`src/rtl/hilo_muldiv_sequencer_pkg.sv`:
```
// Shared encodings for the HiLo multiply/divide sequencer and the controllers
// that issue MULT/MULTU/DIV/DIVU to it.
package hilo_muldiv_sequencer_pkg;

  // Sequencer FSM states.
  typedef enum logic [1:0] {
    IDLE  = 2'd0,
    RUN   = 2'd1,
    FIX   = 2'd2,
    WRITE = 2'd3
  } state_t;

  // Operation encodings, also decoded by the datapath and ALU controllers.
  typedef enum logic [1:0] {
    OP_MULT  = 2'b00,
    OP_MULTU = 2'b01,
    OP_DIV   = 2'b10,
    OP_DIVU  = 2'b11
  } op_t;

  // Divide ops have the upper op bit set.
  function automatic logic op_is_div(input logic [1:0] op);
    return op[1];
  endfunction

  // Signed ops (MULT, DIV) have the lower op bit clear.
  function automatic logic op_is_signed(input logic [1:0] op);
    return ~op[0];
  endfunction

endpackage

```
`src/rtl/hilo_muldiv_sequencer_if.sv`:
```
// Request/result bundle between the datapath controller (master) and the
// multiply/divide sequencer (slave).
interface hilo_muldiv_sequencer_if #(
  parameter int WIDTH = 32
);
  logic                 start;
  logic [1:0]           op;
  logic [WIDTH-1:0]     a;
  logic [WIDTH-1:0]     b;
  logic                 busy;
  logic                 done;
  logic                 hilo_en;
  logic [2*WIDTH-1:0]   hilo_write;

  modport master (
    output start, op, a, b,
    input  busy, done, hilo_en, hilo_write
  );

  modport slave (
    input  start, op, a, b,
    output busy, done, hilo_en, hilo_write
  );
endinterface

```
`src/rtl/hilo_muldiv_sequencer_neg_abs.sv`:
```
// Conditional two's-complement negate. Used both to take operand magnitudes
// and to restore result signs after the unsigned iteration loop.
module neg_abs #(
  parameter int WIDTH = 32
) (
  input  logic             i_neg,
  input  logic [WIDTH-1:0] i_val,
  output logic [WIDTH-1:0] o_val
);

  // Negate when requested, otherwise pass the value through.
  assign o_val = i_neg ? ((~i_val) + WIDTH'(1'b1)) : i_val;

endmodule

```
`src/rtl/hilo_muldiv_sequencer.sv`:
```
// Iterative 32-step shift-add multiplier / restoring divider that owns the
// HiLo write port. Signed ops run on magnitudes and fix the signs afterwards,
// so one unsigned loop serves all four operations.
module hilo_muldiv_sequencer
  import hilo_muldiv_sequencer_pkg::*;
#(
  parameter int WIDTH = 32
) (
  input  logic                     i_clk,
  input  logic                     i_rst,
  hilo_muldiv_sequencer_if.slave   s_bus
);

  localparam int CW = $clog2(WIDTH);

  // State and shared datapath registers. For both op classes r_acc_lo starts
  // with |A| and r_opnd holds |B|:
  //   multiply: r_acc_lo is the multiplier shifting out, {r_acc_hi, r_acc_lo}
  //             collects the product;
  //   divide:   r_acc_hi is the remainder, r_acc_lo the dividend/quotient.
  state_t           r_state;
  state_t           w_next_state;
  logic [CW-1:0]    r_cnt;
  logic             r_is_div;
  logic             r_neg_q;
  logic             r_neg_r;
  logic [WIDTH-1:0] r_acc_hi;
  logic [WIDTH-1:0] r_acc_lo;
  logic [WIDTH-1:0] r_opnd;

  logic             w_accept;
  logic             w_signed_op;
  logic             w_div_op;
  logic             w_div_by_zero;
  logic [WIDTH-1:0] w_a_mag;
  logic [WIDTH-1:0] w_b_mag;

  logic [WIDTH:0]   w_mul_sum;
  logic [WIDTH-1:0] w_mul_hi;
  logic [WIDTH-1:0] w_mul_lo;

  logic [WIDTH:0]   w_rem_sh;
  logic [WIDTH:0]   w_trial;
  logic [WIDTH-1:0] w_div_hi;
  logic [WIDTH-1:0] w_div_lo;

  logic [2*WIDTH-1:0] w_prod_fix;
  logic [WIDTH-1:0]   w_quo_fix;
  logic [WIDTH-1:0]   w_rem_fix;

  // ---------------------------------------------------------------------------
  // Request decode and operand magnitudes
  // ---------------------------------------------------------------------------
  assign w_accept      = (r_state == IDLE) && s_bus.start;
  assign w_signed_op   = op_is_signed(s_bus.op);
  assign w_div_op      = op_is_div(s_bus.op);
  assign w_div_by_zero = w_div_op && (s_bus.b == '0);

  neg_abs #(.WIDTH(WIDTH)) u_abs_a (
    .i_neg (w_signed_op & s_bus.a[WIDTH-1]),
    .i_val (s_bus.a),
    .o_val (w_a_mag)
  );

  neg_abs #(.WIDTH(WIDTH)) u_abs_b (
    .i_neg (w_signed_op & s_bus.b[WIDTH-1]),
    .i_val (s_bus.b),
    .o_val (w_b_mag)
  );

  // ---------------------------------------------------------------------------
  // One multiply step: conditional add with carry, then shift right by one
  // ---------------------------------------------------------------------------
  assign w_mul_sum = {1'b0, r_acc_hi} + (r_acc_lo[0] ? {1'b0, r_opnd} : '0);
  assign w_mul_hi  = w_mul_sum[WIDTH:1];
  assign w_mul_lo  = {w_mul_sum[0], r_acc_lo[WIDTH-1:1]};

  // ---------------------------------------------------------------------------
  // One restoring-divide step. The shifted remainder is below twice the
  // divisor, so a WIDTH+1-bit trial difference has a reliable sign bit.
  // ---------------------------------------------------------------------------
  assign w_rem_sh = {r_acc_hi, r_acc_lo[WIDTH-1]};
  assign w_trial  = w_rem_sh - {1'b0, r_opnd};
  assign w_div_hi = w_trial[WIDTH] ? w_rem_sh[WIDTH-1:0] : w_trial[WIDTH-1:0];
  assign w_div_lo = {r_acc_lo[WIDTH-2:0], ~w_trial[WIDTH]};

  // ---------------------------------------------------------------------------
  // Sign restoration applied in FIX
  // ---------------------------------------------------------------------------
  neg_abs #(.WIDTH(2*WIDTH)) u_fix_prod (
    .i_neg (r_neg_q),
    .i_val ({r_acc_hi, r_acc_lo}),
    .o_val (w_prod_fix)
  );

  neg_abs #(.WIDTH(WIDTH)) u_fix_quo (
    .i_neg (r_neg_q),
    .i_val (r_acc_lo),
    .o_val (w_quo_fix)
  );

  neg_abs #(.WIDTH(WIDTH)) u_fix_rem (
    .i_neg (r_neg_r),
    .i_val (r_acc_hi),
    .o_val (w_rem_fix)
  );

  // ---------------------------------------------------------------------------
  // FSM
  // ---------------------------------------------------------------------------

  // State register; reset aborts any op in flight.
  // NOTE: clocked state uses non-blocking assignments so every register
  // samples pre-edge values regardless of block ordering.
  always_ff @(posedge i_clk or posedge i_rst) begin
    if (i_rst) r_state <= IDLE;
    else       r_state <= w_next_state;
  end

  // Next-state selection; divide by zero skips the loop and writes directly.
  // NOTE: the default assignment first keeps this block free of latches.
  always_comb begin
    w_next_state = r_state;
    unique case (r_state)
      IDLE:  if (s_bus.start) w_next_state = w_div_by_zero ? WRITE : RUN;
      RUN:   if (r_cnt == '0) w_next_state = FIX;
      FIX:   w_next_state = WRITE;
      WRITE: w_next_state = IDLE;
      default: w_next_state = IDLE;
    endcase
  end

  // Stall request, commit strobe and result bus; result bus is zero when idle.
  always_comb begin
    s_bus.busy       = 1'b0;
    s_bus.done       = 1'b0;
    s_bus.hilo_en    = 1'b0;
    s_bus.hilo_write = '0;
    unique case (r_state)
      IDLE:  s_bus.busy = s_bus.start;
      RUN:   s_bus.busy = 1'b1;
      FIX:   s_bus.busy = 1'b1;
      WRITE: begin
        s_bus.done       = 1'b1;
        s_bus.hilo_en    = 1'b1;
        s_bus.hilo_write = {r_acc_hi, r_acc_lo};
      end
      default: ;
    endcase
  end

  // ---------------------------------------------------------------------------
  // Datapath: capture on accept, iterate in RUN, restore signs in FIX
  // ---------------------------------------------------------------------------

  // Shared accumulator/operand registers with per-state muxed updates.
  // NOTE: these are plain flops, not a memory array, so they are reset to
  // give a defined HiLo image and counter after every reset.
  always_ff @(posedge i_clk or posedge i_rst) begin
    if (i_rst) begin
      r_cnt    <= '0;
      r_is_div <= 1'b0;
      r_neg_q  <= 1'b0;
      r_neg_r  <= 1'b0;
      r_acc_hi <= '0;
      r_acc_lo <= '0;
      r_opnd   <= '0;
    end else begin
      unique case (r_state)
        IDLE: begin
          if (w_accept) begin
            r_is_div <= w_div_op;
            r_cnt    <= CW'(WIDTH - 1);
            if (w_div_by_zero) begin
              r_neg_q  <= 1'b0;
              r_neg_r  <= 1'b0;
              r_acc_hi <= s_bus.a;
              r_acc_lo <= '1;
              r_opnd   <= '0;
            end else begin
              r_neg_q  <= w_signed_op & (s_bus.a[WIDTH-1] ^ s_bus.b[WIDTH-1]);
              r_neg_r  <= w_signed_op & s_bus.a[WIDTH-1];
              r_acc_hi <= '0;
              r_acc_lo <= w_a_mag;
              r_opnd   <= w_b_mag;
            end
          end
        end
        RUN: begin
          if (r_is_div) begin
            r_acc_hi <= w_div_hi;
            r_acc_lo <= w_div_lo;
          end else begin
            r_acc_hi <= w_mul_hi;
            r_acc_lo <= w_mul_lo;
          end
          if (r_cnt != '0) r_cnt <= r_cnt - CW'(1);
        end
        FIX: begin
          if (r_is_div) begin
            r_acc_hi <= w_rem_fix;
            r_acc_lo <= w_quo_fix;
          end else begin
            {r_acc_hi, r_acc_lo} <= w_prod_fix;
          end
        end
        default: ;
      endcase
    end
  end

endmodule

```
`src/flat_wrapper.sv`:
```
// flat-port wrapper written by rule: the top's interface ports become plain ports
module hilo_muldiv_sequencer_flat import hilo_muldiv_sequencer_pkg::*;
#(
  parameter int WIDTH = 32
)
  (i_clk, i_rst, s_bus_start, s_bus_op, s_bus_a, s_bus_b, s_bus_busy, s_bus_done, s_bus_hilo_en, s_bus_hilo_write);
  hilo_muldiv_sequencer_if #(.WIDTH(WIDTH)) s_bus_i ();
  input  logic i_clk;
  input  logic i_rst;
  input wire logic [$bits(s_bus_i.start)-1:0] s_bus_start;
  input wire logic [$bits(s_bus_i.op)-1:0] s_bus_op;
  input wire logic [$bits(s_bus_i.a)-1:0] s_bus_a;
  input wire logic [$bits(s_bus_i.b)-1:0] s_bus_b;
  output wire logic [$bits(s_bus_i.busy)-1:0] s_bus_busy;
  output wire logic [$bits(s_bus_i.done)-1:0] s_bus_done;
  output wire logic [$bits(s_bus_i.hilo_en)-1:0] s_bus_hilo_en;
  output wire logic [$bits(s_bus_i.hilo_write)-1:0] s_bus_hilo_write;
  assign s_bus_i.start = s_bus_start;
  assign s_bus_i.op = s_bus_op;
  assign s_bus_i.a = s_bus_a;
  assign s_bus_i.b = s_bus_b;
  assign s_bus_busy = s_bus_i.busy;
  assign s_bus_done = s_bus_i.done;
  assign s_bus_hilo_en = s_bus_i.hilo_en;
  assign s_bus_hilo_write = s_bus_i.hilo_write;
  hilo_muldiv_sequencer #(.WIDTH(WIDTH)) u_core (.i_clk(i_clk), .i_rst(i_rst), .s_bus(s_bus_i));
endmodule
```
`config.mk`:
```
export PLATFORM = asap7
export DESIGN_NAME = hilo_muldiv_sequencer_flat
export DESIGN_NICKNAME = d
export VERILOG_FILES = /design/src/rtl/hilo_muldiv_sequencer_pkg.sv /design/src/rtl/hilo_muldiv_sequencer_if.sv /design/src/rtl/hilo_muldiv_sequencer_neg_abs.sv /design/src/rtl/hilo_muldiv_sequencer.sv /design/src/flat_wrapper.sv
export SDC_FILE = /design/constraint.sdc
export NUM_CORES = 1
export LEC_CHECK = 0
export BUFFER_PORTS_ARGS = -buffer_cell BUFx3_ASAP7_75t_R
export CAP_MARGIN = 20
export CORE_UTILIZATION = 35
export CORNER = TC
export DETAILED_ROUTE_END_ITERATION = 16
export PLACE_DENSITY = 0.62
export SETUP_SLACK_MARGIN = 5.0
export SYNTH_ARGS = -nofsm -noshare
export SYNTH_HDL_FRONTEND = slang
export SYNTH_SLANG_ARGS = --single-unit
```
`constraint.sdc`:
```
# times in ps, capacitances in fF
create_clock -name i_clk -period 646 [get_ports i_clk]
set_clock_uncertainty 20 [all_clocks]
set_input_delay 32.3 -clock i_clk [delete_from_list [all_inputs] [get_ports i_clk]]
set_output_delay 32.3 -clock i_clk [all_outputs]
set_load 2 [all_outputs]
```
==> results of run 1 <==
==> metrics by stage <==
step                      cell area [sq um]  setup slack, ps  util, %  cells
after floorplan                         240             7.59        -   2091
after global placement                  252             82.1     37.9   2352
after global routing                    259             40.5     39.0   2426
final                                   259             25.3     39.0   2426
after detailed placement                252             76.9     37.9   2352
after CTS                               259             76.0     39.0   2426
==> power groups by stage <==
stage / clock (W) / combinational, W / sequential [W]
final: 0.000144 / 0.00312 / 0.000582
after global routing: 0.000152 / 0.00323 / 0.000593
after CTS: 0.000145 / 0.00310 / 0.000579
after detailed placement: 0 / 0.00308 / 0.000585
after global placement: 0 / 0.00307 / 0.000583
after floorplan: 0 / 0.00285 / 0.000450
==> metal layers <==
metal	part of all wire [%]	vias up
M6	0	0
M5	2.1	0
M7	0	-
M2	38	11400
M3	49	1397
M4	11	128
M1	-	7335
==> final timing paths <==
check	to	slack (ps)	cells after the start
max	u_core.r_acc_hi[29]	25	12
min	u_core.r_opnd[28]	3	4
max reg2reg	u_core.r_acc_hi[29]	25	12
min reg2reg	u_core.r_neg_r	37	1
max in group asynchronous	u_core.r_opnd[4]	476	5
min in group i_clk	u_core.r_acc_hi[6]	5	3
==> state kept, by name (all words and copies together) (netlist names) <==
signal	count
u_core.r_acc_lo	32
u_core.r_is_div	1
u_core.r_cnt	5
u_core.r_acc_hi	32
u_core.r_neg_q	1
u_core.r_state	2
u_core.r_neg_r	1
u_core.r_opnd	32
==> area by class of cell <==
class / instances / area [sq um]
well taps: 238 / 6.94
multi-input cells: 1584 / 177
tie cells: 106 / 4.64
clock inverters: 5 / 0.962
clock buffers: 11 / 1.92
inverters: 124 / 5.47
repair buffers: 252 / 21.8
fillers: 3417 / 405
flip-flops and latches: 106 / 40.2
==> worst register-to-register path, stage delays in order (launching register included) <==
cell and delay [ps]:
DFFASRHQNx1 71, BUFx6f 35, BUFx10 50, OR5x1 165
OA211x2 43, OR4x1 48, NOR3x1 17, AO21x1 34
AO21x1 30, XOR2x2 27, NAND2x1 8, OA211x2 38
OAI22x1 13
==> synth_stat cells, drive strengths merged (45+ instances only) <==
master,n
XNOR2,186
BUF,171
OA21,162
NOR2,128
AO21,125
INV,124
NAND2,124
AND2,112
DFFASRHQN,106
OR3,94
AND3,89
OR2,66
OA211,64
AO221,47
XOR2,46
OR4,45
==> logic make-up after synthesis <==
kind of cell / Yosys count / share of synthesized area [%]
AO/OA/AOI/OAI: 587 / 28.8
XOR/XNOR: 232 / 15.8
adder cells (fa/ha/maj): 30 / 1.74
buffers and inverters: 295 / 7.63
flip-flops: 106 / 17.1
other: 1 / 0.0186
AND/OR/NAND/NOR: 735 / 28.9
==> run metrics, run 1 <==
Initial Utilization 35.4%; DRT M2 WL 2.64 mm; Design Power 0.00385 W; Clock Path Buffers 2; die width 27.9 um; CORE AREA 663 sq um; CTS sink count 106; CP top delay family compound AO/OA/AOI/OAI gates; Reg power frac 15.1%; final hold vios 0; post-synth top area share 17.1%; Final min period 621 ps; Worst slew margin 8.42%; Most Crowded Layer GR M2; register area share after synthesis 17.1%; Rows 95; Yosys top cell by area DFFASRHQNx1; I/O pin total 136; Starting DRT DRC Count 488; synthesized flop and latch total 106; worst skew pair latency 63 ps; Synth Area per Inst 0.118 sq um; Post-Route WL 6.92 mm; Post-Synthesis Cell Area 235 sq um; M4 Usage GRT 2.66%; die area 779 sq um; total gr overflow 0; vias in the first global route 17.9k; Die Y 27.9 um; WL M3 3.39 mm; Routed Antenna Nets 0; DRC viols 0; Critical Path Max Stage Delay 80 ps; outcome completed; final setup TNS 0 ps; fraction of layout cells with a size suffix above 1 44.6%; Final Setup Violations 0; WS Path Type reg2reg; main flop type after synthesis DFFASRHQNx1; cts bufs inserted 9; CTS tree done; clock transition at the registers of the reported paths 21 ps; P&R area growth vs syn 10.1%; crit path cell chain BUFx6f, BUFx10, OR5x1, OA211x2, OR4x1, NOR3x1, AO21x1, AO21x1, XOR2x2, NAND2x1, OA211x2, OAI22x1; internal power 0.00207 W; DR pass1 iterations 4; largest net degree at the start of global routing 99; ANT cells 0; vias 20.2k; highest clock rate 1610 MHz; worst-margin pin slew 293 ps; RSZ-0062 raised after global routing no; Switching Fraction 46.3%; CTS H-tree depth 3; maxcap violations 0; Power Density 14900 nW/um^2; ranking of synthesized cells by area DFFASRHQNx1 17%, XNOR2x2 13%, OA21x2 7.0%; Worst Path Required 666 ps; post-DR wirelength/cell 2.85 um; CTS root buf BUFx8; Psw 0.00178 W; hold slack 2.62 ps; M3 Track Usage GR 21.6%; crit path launch type flop; final slew viol count 0; Lkg Pwr 196 nW; logic gate share of total power 81.2%; number of port buffers 135; crit path buf inv count 2; count of hold-fix buffers inserted at cts 58; commonest cells after routing, fill and taps aside 186 x XNOR2x2, 186 x BUFx3, 162 x OA21x2, 128 x NOR2x1; M2 usage 24.7%; Slowest cell on crit path OR5x1; Yosys cell types 44; Final Cycle Share 96.1%; gpl congestion 0.612; ys async rst share 100%; DPL Wire Length 5.25 mm; postcts setup bufs 0; M4 Wirelength 738 um; Clock power frac 3.7%; post_cts resized 0; gr usage total 10.5%; Synth Instances 1986; Setup crit end kind flop; DR vias/cell 8.34; first-pass GRT wire length 10.2 mm; CP Max Fanout 98; Worst VDD drop 4.76 mV; Critical R2R Launch u_core.r_acc_lo[0]; HP Class in2async; YS warnings 1; CP Data Arrival Time 640 ps; CP startpoint u_core.r_acc_lo[0]; layout net count 2254
(Power assumes the default switching activity.)
==> inputs of run 2 (changes only) <==
--- a/config.mk
+++ b/config.mk
@@ -5,12 +5,14 @@
 export SDC_FILE = /design/constraint.sdc
 export NUM_CORES = 1
 export LEC_CHECK = 0
+export ABC_AREA = 1
 export BUFFER_PORTS_ARGS = -buffer_cell BUFx3_ASAP7_75t_R
 export CAP_MARGIN = 20
 export CORE_UTILIZATION = 35
 export CORNER = TC
 export DETAILED_ROUTE_END_ITERATION = 16
-export PLACE_DENSITY = 0.62
+export GPL_TIMING_DRIVEN = 0
+export PLACE_DENSITY = 0.6
 export SETUP_SLACK_MARGIN = 5.0
 export SYNTH_ARGS = -nofsm -noshare
 export SYNTH_HDL_FRONTEND = slang
==> constraint.sdc (replaced) <==
# times in ps, capacitances in fF
create_clock -name i_clk -period 590 [get_ports i_clk]
set_clock_uncertainty 20 [all_clocks]
set_input_delay 29.5 -clock i_clk [delete_from_list [all_inputs] [get_ports i_clk]]
set_output_delay 29.5 -clock i_clk [all_outputs]
set_load 2 [all_outputs]
==> run 2 against run 1 <==
  * Clock power is 9.7% higher
  * Critical path type unchanged
  * Critical path depth is 4 higher
  * Utilization is 0.99 points higher
  * Register-to-register slack better by 30 ps
  * Power is 20% higher
  * Sequential power is 12% lower
  * Combinational power is 27% higher
  * Fmax is 16% higher
  * Die area is 8.7% higher
==> run metrics, run 2 <==
outcome completed (unchanged); highest clock rate 1870 MHz (was 1610 MHz); DR pass1 iterations 4 (unchanged); vias in the first global route 19.8k (was 17.9k); Power Density 15800 nW/um^2 (was 14900 nW/um^2); Simple-Gate Fraction of Synth Area 32.6% (was 28.9%); Post-Synthesis Cell Area 257 sq um (was 235 sq um); maxcap violations 0 (unchanged); Switching Fraction 57.4% (was 46.3%); CORE AREA 730 sq um (was 663 sq um); first-pass GRT wire length 11.6 mm (was 10.2 mm); post-DR wirelength/cell 2.66 um (was 2.85 um); biggest regs u_core.r_acc_hi: 32 flops, u_core.r_acc_lo: 32 flops, u_core.r_opnd: 32 flops (unchanged); Final Setup Violations 0 (unchanged); die width 29.1 um (was 27.9 um); CTS tree done (unchanged); register area share after synthesis 15.6% (was 17.1%); gr usage total 11.1% (was 10.5%); worst skew pair latency 64 ps (was 63 ps); die area 847 sq um (was 779 sq um); Clock power frac 3.4% (was 3.7%); cts bufs inserted 9 (unchanged); Initial Utilization 35.2% (was 35.4%); largest net degree at the start of global routing 40 (was 99); main combinational cell family by area after synthesis compound AO/OA/AOI/OAI gates (was simple AND/OR/NAND/NOR gates); Setup crit end kind flop (unchanged); Final Cycle Share 90.6% (was 96.1%); ranking of synthesized cells by area DFFASRHQNx1 16%, AOI21x1 11%, NOR2x1 11% (was DFFASRHQNx1 17%, XNOR2x2 13%, OA21x2 7.0%); worst-margin pin slew 121 ps (was 293 ps); HP Class in2reg (was in2async); CTS sink count 106 (unchanged); most common cell after layout, fill and taps aside INVx1; CP Max Fanout 10 (was 98); Post-Route WL 8.04 mm (was 6.92 mm); Psw 0.00265 W (was 0.00178 W); top-count cell post-synth INVx1 (was XNOR2x2); reg-to-reg slack, setup 56 ps (was 25 ps); post_cts resized 0 (unchanged); final slew viol count 0 (unchanged); Synth Instances 2409 (was 1986); Reg power frac 11.0% (was 15.1%); Worst VDD drop 5.04 mV (was 4.76 mV); Yosys cell types 43 (was 44); P&R area growth vs syn 13.6% (was 10.1%); Worst Path Required 615 ps (was 666 ps); postcts setup bufs 0 (unchanged); final hold vios 0 (unchanged); crit path buf inv count 3 (was 2); internal power 0.00197 W (was 0.00207 W); adder-cell share of the synthesized area 0.210% (was 1.74%); YS warnings 1 (unchanged); Critical Path Max Stage Delay 78 ps (was 80 ps); fraction of layout cells with a size suffix above 1 28.1% (was 44.6%); total gr overflow 0 (unchanged); XOR/XNOR Fraction of Synth Area 8.68% (was 15.8%); post-synth top area share 15.6% (was 17.1%); clock transition at the registers of the reported paths 23 ps (was 21 ps); Clock Path Buffers 2 (unchanged); Final min period 534 ps (was 621 ps); vias 22.7k (was 20.2k); Final Non-Filler Cells 3023 (was 2426); WS Path Type reg2reg (unchanged); CTS H-tree depth 3 (unchanged); crit path launch type flop (unchanged); I/O pin total 136 (unchanged); DR vias/cell 7.50 (was 8.34); gpl congestion 0.637 (was 0.612); Placed Cells 2902 (was 2352); CTS root buf BUFx8 (unchanged); Rows 100 (was 95); Starting DRT DRC Count 311 (was 488); layout net count 2838 (was 2254); Die Y 29.1 um (was 27.9 um); synth cell count leaders 331 x INVx1, 322 x NOR2x1, 270 x NAND2x1 (was 186 x XNOR2x2, 169 x BUFx2, 162 x OA21x2); CP Data Arrival Time 559 ps (was 640 ps); final setup TNS 0 ps (unchanged); CP top delay family simple AND/OR/NAND/NOR gates (was compound AO/OA/AOI/OAI gates); DRC viols 0 (unchanged); synthesized flop and latch total 106 (unchanged); logic gate share of total power 85.5% (was 81.2%); commonest cells after routing, fill and taps aside 330 x INVx1, 322 x NOR2x1, 270 x NAND2x1, 244 x AOI21x1, 233 x OAI21x1 (was 186 x XNOR2x2, 186 x BUFx3, 162 x OA21x2, 128 x NOR2x1); crit path cell chain INVx1, NOR2x1, FAx1, OAI21x1, AOI21x1, NAND2x1, AOI21x1, OAI21x1, NAND3x1, NAND2x1, INVx1, BUFx3, NOR2x1, NOR2x1, OAI21x1, AOI21x1 (was BUFx6f, BUFx10, OR5x1, OA211x2, OR4x1, NOR3x1, AO21x1, AO21x1, XOR2x2, NAND2x1, OA211x2, OAI22x1); main flop type after synthesis DFFASRHQNx1 (unchanged); Yosys top cell by area DFFASRHQNx1 (unchanged); Routed Antenna Nets 0 (unchanged); Worst slew margin 62.1% (was 8.42%); Synth Area per Inst 0.107 sq um (was 0.118 sq um); Lkg Pwr 217 nW (was 196 nW); ANT cells 0 (unchanged); DPL Wire Length 6.74 mm (was 5.25 mm); RSZ-0062 raised after global routing no (unchanged); area fraction in compound gates after synthesis 33.1% (was 28.8%); ys async rst share 100% (unchanged); fill cell count 3958 (was 3417); Slowest cell on crit path DFFASRHQNx1 (was OR5x1); number of port buffers 135 (unchanged)
==> run 2: cell count changes in the layout (fill, tap and decap cells not counted), sizes merged, moves of 150 or more <==
cell / delta
NAND2: +150
AOI21: +201
INV: +211
NOR2: +202
OAI21: +202
XNOR2: -157
==> run 2: layout make-up <==
| cell class | instances | area (sq um) | area share [%] |
|---|---|---|---|
| multi-input combinational | 1841 | 192 | 65.6 |
| sequential | 106 | 40.2 | 13.8 |
| timing repair buffer | 242 | 20.2 | 6.93 |
| inverter | 336 | 14.8 | 5.07 |
| buffer | 125 | 10.4 | 3.57 |
| tap | 251 | 7.32 | 2.51 |
| tie | 106 | 4.64 | 1.59 |
| clock buffer | 12 | 2.00 | 0.684 |
| clock inverter | 4 | 0.802 | 0.275 |
==> run 2: what timing repair did <==
item | 4_1_cts | 5_1_grt
hold buffers | 105 | 0
endpoints found under the hold margin | 111 | 0
setup endpoints to repair | 0 | 0
==> run 2: worst reg2reg max path: stages (launching register included) <==
cell and delay, ps:
DFFASRHQNx1 78, INVx1 47, NOR2x1 42, FAx1 46, OAI21x1 28, AOI21x1 28
NAND2x1 15, AOI21x1 24, OAI21x1 25, NAND3x1 19, NAND2x1 16, INVx1 16
BUFx3 37, NOR2x1 31, NOR2x1 18, OAI21x1 12, AOI21x1 13
==> run 2: power groups by stage <==
stage               Sequential, W  Clock, W  Combinational, W
floorplan                0.000489         0           0.00334
global placement         0.000517         0           0.00386
detailed placement       0.000516         0           0.00390
CTS                      0.000510  0.000161           0.00392
global route             0.000517  0.000167           0.00410
finish                   0.000510  0.000158           0.00395
==> run 2: kinds of logic (layout without fill, tap and decap cells) <==
| group | after synthesis | count (layout) |
|---|---|---|
| AOI/OAI and AO/OA | 778 | 778 |
| DFF | 106 | 106 |
| other | 1 | 106 |
| buffers and inverters | 461 | 719 |
| xor gates and xnor gates | 139 | 139 |
| adders and majority gates | 3 | 3 |
| and+or+nand+nor | 921 | 921 |
==> run 2: metrics by stage <==
stage | power [W] | setup slack, ps | util (%) | area [sq um] | hold WS [ps]
2_1_floorplan | 0.00383 | 148 | - | 262 | 17.4
3_3_place_gp | 0.00438 | 64.1 | 38.4 | 281 | 36.0
3_5_place_dp | 0.00441 | 62.0 | 38.5 | 282 | 36.7
4_1_cts | 0.00459 | 62.0 | 40.0 | 292 | 0.0773
5_1_grt | 0.00478 | 38.0 | 40.0 | 292 | 1.61
6_report | 0.00462 | 55.5 | 40.0 | 292 | 4.27
==> run 2: final timing paths <==
| check | start | end | cells after the start |
|---|---|---|---|
| setup / recovery | u_core.r_acc_lo[31] | u_core.r_acc_hi[23] | 16 |
| hold / removal | s_bus_b[0] | u_core.r_opnd[0] | 4 |
| setup reg to reg | u_core.r_acc_lo[31] | u_core.r_acc_hi[23] | 16 |
| hold reg to reg | u_core.r_cnt[2] | u_core.r_cnt[2] | 1 |
| max in group asynchronous | i_rst | u_core.r_acc_lo[23] | 7 |
| min in group asynchronous | i_rst | u_core.r_opnd[9] | 5 |
==> run 2: layer usage <==
metal / track usage, % / wire [um]
M7: 0 / 0
M6: 0 / 0
M5: 2.00 / 178
M4: 2.08 / 762
M3: 23.5 / 4040
M2: 26.3 / 3060
==> inputs of run 3 (changes only) <==
--- a/config.mk
+++ b/config.mk
@@ -16,4 +16,6 @@
 export SETUP_SLACK_MARGIN = 5.0
 export SYNTH_ARGS = -nofsm -noshare
 export SYNTH_HDL_FRONTEND = slang
+export SYNTH_HIERARCHICAL = 1
+export SYNTH_MINIMUM_KEEP_SIZE = 0
 export SYNTH_SLANG_ARGS = --single-unit
==> run 3 against run 2 <==
  * Combinational power up 40%
  * Synthesized cell count up 42%
  * Via count up 38%
  * Final cell count up 33%
  * Utilization down 1.7 points
  * Critical path depth unchanged
  * Sequential power about the same
  * Routed wire length up 52%
  * Fmax down 3.3%
  * Synthesized area up 44%
  * Critical path type unchanged
==> run metrics, run 3 <==
final slew viol count 0 (unchanged); Initial Utilization 35.2% (about the same); first-pass GRT wire length 17.3 mm (was 11.6 mm); logic gate share of total power 89.1% (was 85.5%); biggest regs u_core/r_acc_hi: 32 flops, u_core/r_acc_lo: 32 flops, u_core/r_opnd: 32 flops (was u_core.r_acc_hi: 32 flops, u_core.r_acc_lo: 32 flops, u_core.r_opnd: 32 flops); Final Setup Violations 0 (unchanged); Critical R2R Launch u_core/r_acc_lo[31] (was u_core.r_acc_lo[31]); synth cell count leaders 515 x NOR2x1, 504 x NAND2x1, 384 x INVx1 (was 331 x INVx1, 322 x NOR2x1, 270 x NAND2x1); Final min period 553 ps (was 534 ps); gpl congestion 0.659 (was 0.637); Setup crit end kind flop (unchanged); Switching Fraction 58.7% (was 57.4%); YS warnings 38 (was 1); post-synth top area share 12.1% (was 15.6%); hold slack 5.01 ps (was 4.27 ps); Area after DPL 398 sq um (was 282 sq um); most common cell after layout, fill and taps aside NOR2x1 (was INVx1); I/O pin total 136 (unchanged); final hold vios 0 (unchanged); Die Y 34.6 um (was 29.1 um); HP Class in2reg (unchanged); Post-Route WL 12.2 mm (was 8.04 mm); Worst Path Required 614 ps (was 615 ps); ANT cells 0 (unchanged); CP Data Arrival Time 576 ps (was 559 ps); WS Path Type reg2reg (unchanged); Rows 120 (was 100); internal power 0.00256 W (was 0.00197 W); final setup TNS 0 ps (unchanged); RSZ-0062 raised after global routing no (unchanged); Clock Path Buffers 2 (unchanged); reg-to-reg slack, setup 37 ps (was 56 ps); largest net degree at the start of global routing 39 (was 40); DR vias/cell 7.78 (was 7.50); CTS sink count 106 (unchanged); Psw 0.00363 W (was 0.00265 W); Clock power frac 2.7% (was 3.4%); ys async rst share 100% (unchanged); WL M3 5.84 mm (was 4.04 mm); ranking of synthesized cells by area NOR2x1 12%, NAND2x1 12%, OAI21x1 11% (was DFFASRHQNx1 16%, AOI21x1 11%, NOR2x1 11%); main flop type after synthesis DFFASRHQNx1 (unchanged); CTS H-tree depth 3 (unchanged); die area 1190 sq um (was 847 sq um); cts bufs inserted 9 (unchanged); Yosys cell types 49 (was 43); die width 34.6 um (was 29.1 um); Power Density 15400 nW/um^2 (was 15800 nW/um^2); Synth Area per Inst 0.108 sq um (was 0.107 sq um); gr usage total 12.0% (was 11.1%); DRT M2 WL 4.81 mm (was 3.06 mm); CTS root buf BUFx8 (unchanged); post-DR wirelength/cell 3.04 um (was 2.66 um); clock transition at the registers of the reported paths 25 ps (was 23 ps); Synth Instances 3429 (was 2409); layout net count 3784 (was 2838); commonest cells after routing, fill and taps aside 515 x NOR2x1, 504 x NAND2x1, 383 x INVx1, 356 x OAI21x1, 268 x AOI21x1 (was 330 x INVx1, 322 x NOR2x1, 270 x NAND2x1, 244 x AOI21x1, 233 x OAI21x1); CORE AREA 1050 sq um (was 730 sq um); outcome completed (unchanged); P&R area growth vs syn 8.56% (was 13.6%); worst-margin pin slew 182 ps (was 121 ps); post_cts resized 0 (unchanged); DPL Wire Length 10.3 mm (was 6.74 mm); fin util 38.3% (was 40.0%); Routed Antenna Nets 0 (unchanged); CP Max Fanout 10 (unchanged); DRC viols 0 (unchanged); CTS tree done (unchanged); vias in the first global route 26.8k (was 19.8k); Worst VDD drop 4.70 mV (was 5.04 mV); Reg power frac 8.2% (was 11.0%); Worst slew margin 43.1% (was 62.1%); highest clock rate 1810 MHz (was 1870 MHz); Final Non-Filler Cells 4019 (was 3023); register area share after synthesis 10.8% (was 15.6%); Post-Synthesis Cell Area 371 sq um (was 257 sq um); vias 31.3k (was 22.7k); Starting DRT DRC Count 600 (was 311); synthesized flop and latch total 106 (unchanged); post-route cell area 403 sq um (was 292 sq um); Hold Startpoint s_bus_start (was s_bus_b[0]); DR pass1 iterations 7 (was 4); fill cell count 5601 (was 3958); crit path launch type flop (unchanged); number of port buffers 135 (unchanged); maxcap violations 0 (unchanged); top-count cell post-synth NOR2x1 (was INVx1); M4 Wirelength 1.38 mm (was 762 um); total gr overflow 0 (unchanged); CP startpoint u_core/r_acc_lo[31] (was u_core.r_acc_lo[31]); fraction of layout cells with a size suffix above 1 27.4% (was 28.1%); Placed Cells 3973 (was 2902); Yosys top cell by area NOR2x1 (was DFFASRHQNx1); worst skew pair latency 65 ps (was 64 ps); Final Cycle Share 93.7% (was 90.6%); Lkg Pwr 297 nW (was 217 nW)
## run 3: cell count changes after synthesis, moves of 24 or more
cell / change
NAND2x1: +234
NOR2x1: +193
OAI21x1: +123
OA21x2: +91
AND2x2: +54
AO21x1: -54
INVx1: +53
AOI211x1: +37
NAND2x2: +37
NOR3x1: +37
XNOR2x2: +36
AO22x1: +32
NAND3x1: +31
AOI21x1: +24
## run 3: through the flow
stage               total power [W]  setup WS, ps
CTS                         0.00614          41.1
floorplan                   0.00511           128
finish                      0.00619          37.4
global placement            0.00594          43.9
global route                0.00639          18.9
detailed placement          0.00596          42.3
## run 3: final timing paths
kind                                             to  cells after the start
worst max-delay path            u_core/r_acc_hi[19]                     16
worst min-delay path              u_core/r_state[0]                      5
worst max register to register  u_core/r_acc_hi[19]                     16
worst min register to register      u_core/r_cnt[2]                      1
max in group asynchronous       u_core/r_acc_lo[18]                      8
min in group asynchronous          u_core/r_opnd[4]                      6
## run 3: kinds of logic (layout without fill, tap and decap cells)
family / after synthesis / after routing / synth area share [%]
fa+ha+maj: 4 / 4 / 0.181
buf+inv: 586 / 770 / 9.77
other cells: 1 / 106 / 0.0118
compound gates: 1029 / 1029 / 31.7
xor+xnor: 219 / 219 / 9.56
flops: 106 / 106 / 10.8
simple gates: 1484 / 1484 / 37.9
## run 3: layer usage
layer | vias to the layer above | global-route usage [%] | share of wire, %
M6 | 2 | 0.103 | 0.11
M7 | - | 0 | 0.041
M3 | 2061 | 24.0 | 48
M1 | 11500 | - | -
M4 | 164 | 3.66 | 11
M2 | 17500 | 29.3 | 39
M5 | 8 | 1.34 | 1.5
## run 3: cell type report
class / count / area, sq um / area share [%]
sequential: 106 / 40.2 / 9.97
tie: 106 / 4.64 / 1.15
timing repair buffer: 168 / 15.2 / 3.77
multi-input combinational: 2736 / 295 / 73.1
inverter: 417 / 18.9 / 4.70
clock buffer: 9 / 1.57 / 0.391
tap: 301 / 8.78 / 2.18
clock inverter: 7 / 1.59 / 0.394
buffer: 169 / 17.4 / 4.31
## run 3: critical path: stages (launching register included)
cell and delay (ps):
DFFASRHQNx1 75, INVx1 76, NOR2x1 42, FAx1 43, INVx1 24, NOR2x1 17, OAI21x1 17, OAI21x1 28
NAND2x1 16, AOI21x1 15, OAI21x1 17, NAND2x2 45, BUFx12f 35, NAND2x2 10, AOI21x1 15, OAI21x1 16
AOI21x1 13
## run 3: power groups by stage
stage	Combinational (W)	Clock, W	Sequential (W)
after floorplan	0.00462	0	0.000491
after global placement	0.00543	0	0.000517
after detailed placement	0.00544	0	0.000517
after CTS	0.00547	0.000166	0.000510
after global routing	0.00570	0.000173	0.000517
final	0.00552	0.000166	0.000510
## run 3: what timing repair did
action	4_1_cts	5_1_grt
hold buffers	30	0
endpoints found under the hold margin	67	0
setup buffers	0	0
